## config.mk

```make
export PLATFORM = ihp-sg13g2
export DESIGN_NAME = imem_loader_flat
export DESIGN_NICKNAME = d
export VERILOG_FILES = /design/src/rtl/imem_loader_if.sv /design/src/rtl/imem_loader.sv /design/src/flat_wrapper.sv
export SDC_FILE = /design/constraint.sdc
export NUM_CORES = 1
export LEC_CHECK = 0
export BUFFER_PORTS_ARGS = -buffer_cell sg13g2_buf_2
export CORE_ASPECT_RATIO = 1.4
export CORE_MARGIN = 20
export CORE_UTILIZATION = 55
export CTS_CLUSTER_DIAMETER = 150
export DETAILED_ROUTE_END_ITERATION = 12
export PLACE_DENSITY = 0.78
export RECOVER_POWER = 25
export SYNTH_ARGS = -nofsm -noshare
export SYNTH_HDL_FRONTEND = slang
export SYNTH_SLANG_ARGS = --single-unit
export TNS_END_PERCENT = 10
```

## constraint.sdc

```tcl
create_clock -name clk -period 1.85 [get_ports clk]
set_input_delay 0.555 -clock clk [delete_from_list [all_inputs] [get_ports clk]]
set_output_delay 0.555 -clock clk [all_outputs]
set_load 0.02 [all_outputs]
```

## src/rtl/imem_loader_if.sv

```systemverilog
// Byte-stream handshake and instruction-memory write port of imem_loader.
// The master modport is the loader's view. The slave modport is the view of
// the byte source and the memory.
interface imem_loader_if #(
  parameter int unsigned ADDR_W = 12
);
  logic              byte_valid;
  logic [7:0]        byte_data;
  logic              byte_ready;
  logic              imem_we;
  logic [ADDR_W-1:0] imem_addr;
  logic [31:0]       imem_wdata;

  modport master (
    input  byte_valid, byte_data,
    output byte_ready, imem_we, imem_addr, imem_wdata
  );

  modport slave (
    output byte_valid, byte_data,
    input  byte_ready, imem_we, imem_addr, imem_wdata
  );
endinterface

```

## src/rtl/imem_loader.sv

```systemverilog
// imem_loader: loads a program image into the instruction memory from a byte
// stream. The stream is LEN_LO, LEN_HI, then N little-endian 32-bit words.
// The loader holds the CPU in reset while a load is running.
// Optional feature: define IMEM_LOADER_CSUM_EN to require one trailer byte.
// That byte must equal the XOR of all payload bytes, and it is checked after
// the last word has been written.
module imem_loader #(
  parameter int unsigned ADDR_W = 12
) (
  input  logic         clk,
  input  logic         res,
  input  logic         start,
  imem_loader_if.master bus,
  output logic         cpu_res,
  output logic         busy,
  output logic         done,
  output logic         err
);

  typedef enum logic [2:0] {
    S_IDLE,
    S_LEN_LO,
    S_LEN_HI,
    S_DATA,
`ifdef IMEM_LOADER_CSUM_EN
    S_CSUM,
`endif
    S_DONE,
    S_ERR
  } state_t;

  // State entered after the last payload word has been written.
`ifdef IMEM_LOADER_CSUM_EN
  localparam state_t S_FINAL = S_CSUM;
`else
  localparam state_t S_FINAL = S_DONE;
`endif

  localparam logic [31:0]   MAX_WORDS = 32'(1) << ADDR_W;
  localparam logic [ADDR_W:0] CNT_ONE = {{ADDR_W{1'b0}}, 1'b1};

  state_t            r_state;
  logic              r_ready;
  logic              r_busy;
  logic              r_cpu_res;
  logic              r_done;
  logic              r_err;
  logic              r_we;
  logic [ADDR_W-1:0] r_addr;
  logic [31:0]       r_wdata;
  logic [ADDR_W:0]   r_cnt;
  logic [15:0]       r_len;
  logic [7:0]        r_len_lo;
  logic [1:0]        r_lane;
  logic [23:0]       r_asm;
`ifdef IMEM_LOADER_CSUM_EN
  logic [7:0]        r_csum;
`endif

  logic              w_hs;
  logic [15:0]       w_len;
  logic [31:0]       w_word;
  logic [ADDR_W:0]   w_cnt_inc;
  logic              w_last;

  assign w_hs      = bus.byte_valid && r_ready;
  assign w_len     = {bus.byte_data, r_len_lo};
  assign w_word    = {bus.byte_data, r_asm};
  assign w_cnt_inc = r_cnt + CNT_ONE;
  assign w_last    = (32'(w_cnt_inc) == 32'(r_len));

  assign bus.byte_ready = r_ready;
  assign bus.imem_we    = r_we;
  assign bus.imem_addr  = r_addr;
  assign bus.imem_wdata = r_wdata;
  assign cpu_res        = r_cpu_res;
  assign busy           = r_busy;
  assign done           = r_done;
  assign err            = r_err;

  // The status outputs depend only on the state. Each transition loads them
  // from this table together with the new state, so they stay registered.
  // Bit order: {byte_ready, busy, cpu_res, done, err}.
  function automatic logic [4:0] f_flags(input state_t s);
    case (s)
      S_LEN_LO, S_LEN_HI, S_DATA: return 5'b11100;
`ifdef IMEM_LOADER_CSUM_EN
      S_CSUM:                     return 5'b11100;
`endif
      S_DONE:                     return 5'b00010;
      S_ERR:                      return 5'b00101;
      default:                    return 5'b00000;
    endcase
  endfunction

  // Main load FSM: accepts bytes, assembles words, and issues memory writes.
  always_ff @(posedge clk or negedge res) begin
    if (!res) begin
      r_state   <= S_IDLE;
      r_ready   <= 1'b0;
      r_busy    <= 1'b0;
      r_cpu_res <= 1'b0;
      r_done    <= 1'b0;
      r_err     <= 1'b0;
      r_we      <= 1'b0;
      r_addr    <= '0;
      r_wdata   <= '0;
      r_cnt     <= '0;
      r_len     <= '0;
      r_len_lo  <= '0;
      r_lane    <= '0;
      r_asm     <= '0;
`ifdef IMEM_LOADER_CSUM_EN
      r_csum    <= '0;
`endif
    end else begin
      r_we <= 1'b0;
      case (r_state)
        S_IDLE, S_DONE, S_ERR: begin
          if (start) begin
            r_state <= S_LEN_LO;
            {r_ready, r_busy, r_cpu_res, r_done, r_err} <= f_flags(S_LEN_LO);
            r_cnt   <= '0;
            r_len   <= '0;
            r_lane  <= '0;
            r_asm   <= '0;
`ifdef IMEM_LOADER_CSUM_EN
            r_csum  <= '0;
`endif
          end
        end
        S_LEN_LO: begin
          if (w_hs) begin
            r_len_lo <= bus.byte_data;
            r_state  <= S_LEN_HI;
            {r_ready, r_busy, r_cpu_res, r_done, r_err} <= f_flags(S_LEN_HI);
          end
        end
        S_LEN_HI: begin
          if (w_hs) begin
            r_len <= w_len;
            if (32'(w_len) > MAX_WORDS) begin
              r_state <= S_ERR;
              {r_ready, r_busy, r_cpu_res, r_done, r_err} <= f_flags(S_ERR);
            end else if (w_len == 16'd0) begin
              r_state <= S_FINAL;
              {r_ready, r_busy, r_cpu_res, r_done, r_err} <= f_flags(S_FINAL);
            end else begin
              r_state <= S_DATA;
              {r_ready, r_busy, r_cpu_res, r_done, r_err} <= f_flags(S_DATA);
            end
          end
        end
        S_DATA: begin
          if (w_hs) begin
            r_lane <= r_lane + 2'd1;
`ifdef IMEM_LOADER_CSUM_EN
            r_csum <= r_csum ^ bus.byte_data;
`endif
            case (r_lane)
              2'd0: r_asm[7:0]   <= bus.byte_data;
              2'd1: r_asm[15:8]  <= bus.byte_data;
              2'd2: r_asm[23:16] <= bus.byte_data;
              default: begin
                // The write is issued from this handshake, so the strobe
                // appears in the following cycle. The state moves on at the
                // same time, which keeps byte_ready low right after the last
                // word.
                r_we    <= 1'b1;
                r_addr  <= r_cnt[ADDR_W-1:0];
                r_wdata <= w_word;
                r_cnt   <= w_cnt_inc;
                if (w_last) begin
                  r_state <= S_FINAL;
                  {r_ready, r_busy, r_cpu_res, r_done, r_err} <= f_flags(S_FINAL);
                end
              end
            endcase
          end
        end
`ifdef IMEM_LOADER_CSUM_EN
        S_CSUM: begin
          if (w_hs) begin
            if (bus.byte_data == r_csum) begin
              r_state <= S_DONE;
              {r_ready, r_busy, r_cpu_res, r_done, r_err} <= f_flags(S_DONE);
            end else begin
              r_state <= S_ERR;
              {r_ready, r_busy, r_cpu_res, r_done, r_err} <= f_flags(S_ERR);
            end
          end
        end
`endif
        default: begin
          r_state <= S_IDLE;
          {r_ready, r_busy, r_cpu_res, r_done, r_err} <= f_flags(S_IDLE);
        end
      endcase
    end
  end

endmodule

```

## src/flat_wrapper.sv

```systemverilog
// flat-port wrapper written by rule: the top's interface ports become plain ports
module imem_loader_flat 
#(
  parameter int unsigned ADDR_W = 12
)
  (clk, res, start, cpu_res, busy, done, err, bus_byte_valid, bus_byte_data, bus_byte_ready, bus_imem_we, bus_imem_addr, bus_imem_wdata);
  imem_loader_if #(.ADDR_W(ADDR_W)) bus_i ();
  input  logic clk;
  input  logic res;
  input  logic start;
  output logic cpu_res;
  output logic busy;
  output logic done;
  output logic err;
  input wire logic [$bits(bus_i.byte_valid)-1:0] bus_byte_valid;
  input wire logic [$bits(bus_i.byte_data)-1:0] bus_byte_data;
  output wire logic [$bits(bus_i.byte_ready)-1:0] bus_byte_ready;
  output wire logic [$bits(bus_i.imem_we)-1:0] bus_imem_we;
  output wire logic [$bits(bus_i.imem_addr)-1:0] bus_imem_addr;
  output wire logic [$bits(bus_i.imem_wdata)-1:0] bus_imem_wdata;
  assign bus_i.byte_valid = bus_byte_valid;
  assign bus_i.byte_data = bus_byte_data;
  assign bus_byte_ready = bus_i.byte_ready;
  assign bus_imem_we = bus_i.imem_we;
  assign bus_imem_addr = bus_i.imem_addr;
  assign bus_imem_wdata = bus_i.imem_wdata;
  imem_loader #(.ADDR_W(ADDR_W)) u_core (.clk(clk), .res(res), .start(start), .bus(bus_i), .cpu_res(cpu_res), .busy(busy), .done(done), .err(err));
endmodule
```

==> flow_summary.ini, run 1 <==
[setup_path]
end_kind = flop
path_class = flop to flop
cp_max_fo = 8
crit_path_start_kind = flop
arrival_ns = 1.97
cp_data_required_time_ns = 2.09
rr_worst_depth = 9

[sta]
maxSlewViolCount = 0
timing.slew.headroom_pct = 85.0
fin_crit_ns = 1.73
setup_viol = 0
holdWs_ns = 0.281
max_freq_mhz = 579
fin_crit_sh_pct = 93.4
rsz0062_at_grt = no
hold_viol = 0
final.setup.tns_ns = 0
drv_fanout = 1
setup_slack_ns = 0.123
skew_ns = 0.00933
tightestPinTransition_ns = 0.375

[synth]
yosysWarnings = 1
yosys.area.top_type_share_pct = 57.3
synth_area_um2 = 9830
ys_seq_area_share_pct = 57.3
ys_types = 34
avgSynthCellArea_um2 = 19.5
yosysTopAreaCell = dfrbpq_1
syn_inst = 503
ys_ff_latch = 115
synthesis.nets = 515
synth_area_leaders = dfrbpq_1, mux2_1, o21ai_1

[layout]
utilization_pct = 67.7
drive_gt1_share_pct = 18.2
fin_area_um2 = 11800
diodes = 0
layout.nets = 649
areaGrowthSynthToFinish_pct = 20.4
instances_no_fill = 648

[drt]
dr_wl_metal3_mm = 6.72
wl_metal2_mm = 10.5
metal4WireLength_um = 745
drtIter0Drc = 207
drc = 0
firstDrtPassIters = 4
num_vias = 4103
wl_per_cell_um = 27.6
via_per_inst = 6.33
postRouteAntennaNets = 0
routed_wl_mm = 17.9

[cts]
cts_buffers = 49
cts_tree = built
insertion_delay_ns = 0.36
htreeDepth = 5
cts_sinks = 115
clk_pin_slew_worst_paths_ns = 0.02
cts_resized = 0
clockRootBuffer = buf_8
clockBufferDepth = 3

[place]
dpl_cell_area_um2 = 10200
dpl_worst_slack_ns = 0.117
portBuffers = 61
gp_congestion = 0.517
place_inst = 584
hpwl_mm = 12.9

[pwr]
power.density_nw_per_um2 = 799
ir_worst_vdd_mv = 14.5
fin_total_pwr_mw = 9.45
p_leak_nw = 457

[global_routing]
track_usage_pct = 8.25
antenna_found_initial = 0
grt_max_degree = 17
grt_pass1_wl_mm = 28.0
grt_overflow = 0
first_global_vias = 4156

[flow_run]
maxCapViolCount = 0

[run_status]
violations = max-fanout violations
status = complete, but fails checks

[die]
die-area_um2 = 30300
start_util_pct = 56.2
tap-cell-count = 0
coreArea_um2 = 17500
ios = 62
die_x_um = 153
num_rows = 41
die_y_um = 198

[hold_path]
holdPathStages = 2
min_path_type = flop to flop
cell type report:
type,count,area [µm²]
Inverter,10,54.4
Sequential cell,115,5630
Clock inverter,13,70.8
Fill cell,755,5650
Multi-Input combinational cell,331,3510
Timing Repair Buffer,130,1060
Clock buffer,49,1500
critical path: stages (launching register included):
cell,delay [ns]
dfrbpq_1,0.23
and3_1,0.17
nand4_1,0.12
buf_1,0.17
or3_1,0.18
a22oi_1,0.11
nand4_1,0.19
buf_2,0.16
a21oi_2,0.11
mux2_1,0.18
cells by family (layout without fill, tap and decap cells):
group                     count (synthesis)  after routing  synth area share, %
AOI/OAI and AO/OA                       102            102                 9.84
and+or+nand+nor                         162            162                 13.8
muxes                                    58             58                 10.7
buffers and inverters                    57            202                 6.96
xor gates and xnor gates                  9              9                 1.33
DFF                                     115            115                 57.3
path summary, 6_finish.rpt:
path	slack [ns]	end	startpoint
worst max-delay path	0.12	u_core.cpu_res	u_core.r_cnt[1]
worst min-delay path	0.28	u_core.r_len[15]	u_core.r_len[15]
worst max register to register	0.12	u_core.cpu_res	u_core.r_cnt[1]
worst min register to register	0.28	u_core.r_len[15]	u_core.r_len[15]
max in group asynchronous	0.80	u_core.bus.imem_wdata[11]	res
min in group asynchronous	0.50	u_core.bus.imem_addr[2]	res
flip-flops by register name (all words and copies together), names as in the netlist:
signal / cells
u_core.bus.imem_addr: 12
u_core.bus.imem_wdata: 32
u_core.bus.imem_we: 1
u_core.busy: 1
u_core.cpu_res: 1
u_core.done: 1
u_core.err: 1
u_core.r_asm: 24
u_core.r_cnt: 13
u_core.r_lane: 2
u_core.r_len: 16
u_core.r_len_lo: 8
u_core.r_state: 3
cell usage after synthesis (all sizes together):
| master | count |
|---|---|
| and4 | 1 |
| nor2b | 5 |
| inv | 10 |
| and3 | 2 |
| o21ai | 72 |
| nand3b | 1 |
| nand2b | 16 |
| nor3 | 7 |
| nand2 | 73 |
| buf | 47 |
| nor4 | 4 |
| a21oi | 19 |
| a21o | 5 |
| nand3 | 22 |
| nor2 | 20 |
| and2 | 3 |
| or2 | 2 |
| a22oi | 4 |
| a221oi | 2 |
| mux2 | 58 |
| nand4 | 3 |
| xnor2 | 8 |
| xor2 | 1 |
| or4 | 1 |
| or3 | 2 |
| dfrbpq | 115 |
report_power, final:
group	switching, mW	internal [mW]
combinational	0.861	0.606
sequential	0.259	4.16
clock	0.985	2.58
total	2.11	7.34
layout by cell type (no fill, tap or decap), drive strengths merged, types with 3 or more instances in the layout:
cell	netlist	routed
mux2	58	58
nand2	73	73
a21oi	19	19
nand3	22	22
and2	3	3
xnor2	8	8
nand2b	16	16
nor2	20	20
nand4	3	3
dfrbpq	115	115
o21ai	72	72
nor4	4	4
buf	47	179
inv	10	23
a21o	5	5
a22oi	4	4
nor2b	5	5
nor3	7	7
what timing repair did:
action,CTS,global route
hold buffers,0,0
setup endpoints to repair,0,2
setup buffers,0,2
layer usage:
layer   up-vias  part of all wire [%]  GRT usage [%]
Metal1     2095                     -              -
Metal5        -                     0              0
Metal2     1894                    58           23.1
Metal3      114                    38           11.1
Metal4        0                   4.2          0.319
Note: power is estimated with default switching activity, not from simulation.
==> run 2, diff against run 1 <==
--- a/config.mk
+++ b/config.mk
@@ -12,5 +12,5 @@
 export CTS_CLUSTER_DIAMETER = 150
 export DETAILED_ROUTE_END_ITERATION = 12
-export PLACE_DENSITY = 0.78
+export PLACE_DENSITY = 0.77
 export RECOVER_POWER = 25
 export SYNTH_ARGS = -nofsm -noshare
==> constraint.sdc (replaced) <==
create_clock -name clk -period 1.85 [get_ports clk]
set_input_delay 0.555 -clock clk [delete_from_list [all_inputs] [get_ports clk]]
set_output_delay 0.555 -clock clk [all_outputs]
set_load 0.05 [all_outputs]
==> run 2 against run 1 <==
  * The run still ends with max-fanout violations unresolved
  * Die area did not move
  * Maximum frequency rose by 7.0%
  * Cell count did not move
  * Clock power barely moved
  * Combinational power rose by 9.5%
  * Count of clock-buffer cells in the layout did not move
  * Non-clock buffer count did not move
  * Routed wire length rose by 6.7%
  * Critical path depth did not move
  * Sequential power barely moved
  * Sequential cell count did not move
  * Critical path type unchanged
  * Largest cell class unchanged
==> flow_summary.ini, run 2 (synthesis results as in run 1) <==
[sta]
fin_crit_sh_pct = 87.3
setup_slack_ns = 0.236
maxSlewViolCount = 0
fin_crit_ns = 1.61
max_freq_mhz = 619
skew_ns = 0.0108
hold_viol = 0
tightestPinTransition_ns = 0.387
rsz0062_at_grt = no
setup_viol = 0
final.setup.tns_ns = 0
timing.slew.headroom_pct = 84.6
drv_fanout = 1
holdWs_ns = 0.284

[global_routing]
grt_pass1_wl_mm = 29.9
antenna_found_initial = 0
first_global_vias = 4251
grt_max_degree = 17
track_usage_pct = 8.77
grt_overflow = 0

[drt]
metal4WireLength_um = 945
drc = 0
wl_per_cell_um = 29.5
via_per_inst = 6.54
dr_wl_metal3_mm = 7.00
routed_wl_mm = 19.1
num_vias = 4236
drtIter0Drc = 288
postRouteAntennaNets = 0
firstDrtPassIters = 4
wl_metal2_mm = 11.1

[cts]
ctsHoldBuffers = 0
cts_resized = 0
insertion_delay_ns = 0.36
clockBufferDepth = 3
cts_buffers = 49
cts_tree = built
clockRootBuffer = buf_8
cts_sinks = 115
clk_pin_slew_worst_paths_ns = 0.02
htreeDepth = 5

[layout]
mostFrequentLayoutCells = dfrbpq_1, nand2_1, o21ai_1
final_common_cell = dfrbpq_1
utilization_pct = 67.7
layout.nets = 649
nFillCells = 768
largest_reg_flops = 32
areaGrowthSynthToFinish_pct = 20.5
drive_gt1_share_pct = 18.5
diodes = 0

[setup_path]
critPathTopFamily = simple AND/OR/NAND/NOR gates
rr_worst_depth = 9
crit_top_cell = nand4_1
cp_max_fo = 6
cpPeakStageDelay_ns = 0.24
r2r_start = u_core.r_cnt[2]
path_class = flop to flop
cpMaxStageDelayCell = dfrbpq_1
cp_data_required_time_ns = 2.09
arrival_ns = 1.85
reg2reg_slack_ns = 0.24
path_cells = and3_1, nand4_1, buf_2, or3_1, a22oi_1, nand4_1, buf_4, a21oi_2, mux2_1
cp.buffers_inverters = 2
worstReg2RegEnd = u_core.cpu_res
end_kind = flop
crit_path_start_kind = flop

[place]
dpl_worst_slack_ns = -0.0401
gp_congestion = 0.515
portBuffers = 61
hpwl_mm = 13.9

[flow_run]
maxCapViolCount = 0

[die]
num_rows = 41
ios = 62
tap-cell-count = 0
coreArea_um2 = 17500
die-area_um2 = 30300
die_x_um = 153
start_util_pct = 56.2
die_y_um = 198

[pwr]
cell_internal_pwr_mw = 7.36
p_comb_share_pct = 16.8
power.density_nw_per_um2 = 812
pwr-share-clk_pct = 37.0
seq_power_share_pct = 46.2
fin_total_pwr_mw = 9.61
switchingPower_mw = 2.26
ir_worst_vdd_mv = 15.2
netSwitchingFraction_pct = 23.5
p_leak_nw = 453

[hold_path]
holdPathStages = 2
min_path_type = flop to flop
hold_end = u_core.bus.imem_addr[3]
hold_start = u_core.bus.imem_addr[3]

[run_status]
status = complete, but fails checks
violations = max-fanout violations
==> run 2: cell type report <==
type	instances	area [µm²]	area share (%)
clock buffers	49	1500	12.7
clock inverters	13	70.8	0.598
inverters	10	54.4	0.460
multi-input cells	331	3510	29.7
flip-flops and latches	115	5630	47.6
repair buffers	130	1070	9.01
==> run 2: worst max path at each step <==
stage	to	slack, ns	cells past startpoint	startpoint
after CTS	u_core.r_state[0]	0.13	10	u_core.r_cnt[2]
final	u_core.cpu_res	0.24	9	u_core.r_cnt[2]
after floorplan	u_core.busy	0.33	11	u_core.r_cnt[1]
after detailed placement	u_core.cpu_res	-0.04	7	u_core.r_cnt[1]
after global placement	u_core.cpu_res	0.07	7	u_core.r_cnt[2]
after global routing	u_core.r_state[1]	0.08	10	u_core.r_cnt[1]
==> run 2: stage by stage <==
step | area [µm²] | cells
after CTS | 11800 | 647
after detailed placement | 10200 | 583
after global routing | 11800 | 648
after global placement | 10200 | 583
final | 11800 | 648
after floorplan | 9830 | 503
==> run 2: power groups by stage <==
stage	logic [mW]	clock network [mW]	registers, mW
final	1.61	3.56	4.44
after global routing	1.76	3.71	4.49
after floorplan	1.12	0	4.51
after detailed placement	1.56	0	4.46
after global placement	1.50	0	4.45
after CTS	1.60	3.57	4.44
==> run 2: worst reg2reg max path, stage by stage (launching register included) <==
cell and delay, ns:
dfrbpq_1 0.24, and3_1 0.23, nand4_1 0.16, buf_2 0.13, or3_1 0.16, a22oi_1 0.09, nand4_1 0.10, buf_4 0.12
a21oi_2 0.10, mux2_1 0.18
==> run 2: layer usage <==
| metal | global-route usage (%) | vias up | share of wire [%] |
|---|---|---|---|
| Metal5 | 0 | - | 0.25 |
| Metal4 | 0.425 | 5 | 4.9 |
| Metal3 | 11.1 | 162 | 37 |
| Metal2 | 25.5 | 1964 | 58 |
| Metal1 | - | 2105 | - |
==> run 2: what timing repair did <==
item | 4_1_cts | 5_1_grt
setup endpoints to repair | 5 | 1
setup buffers | 2 | 1
cloned | 0 | 0
pin swaps | 1 | 1
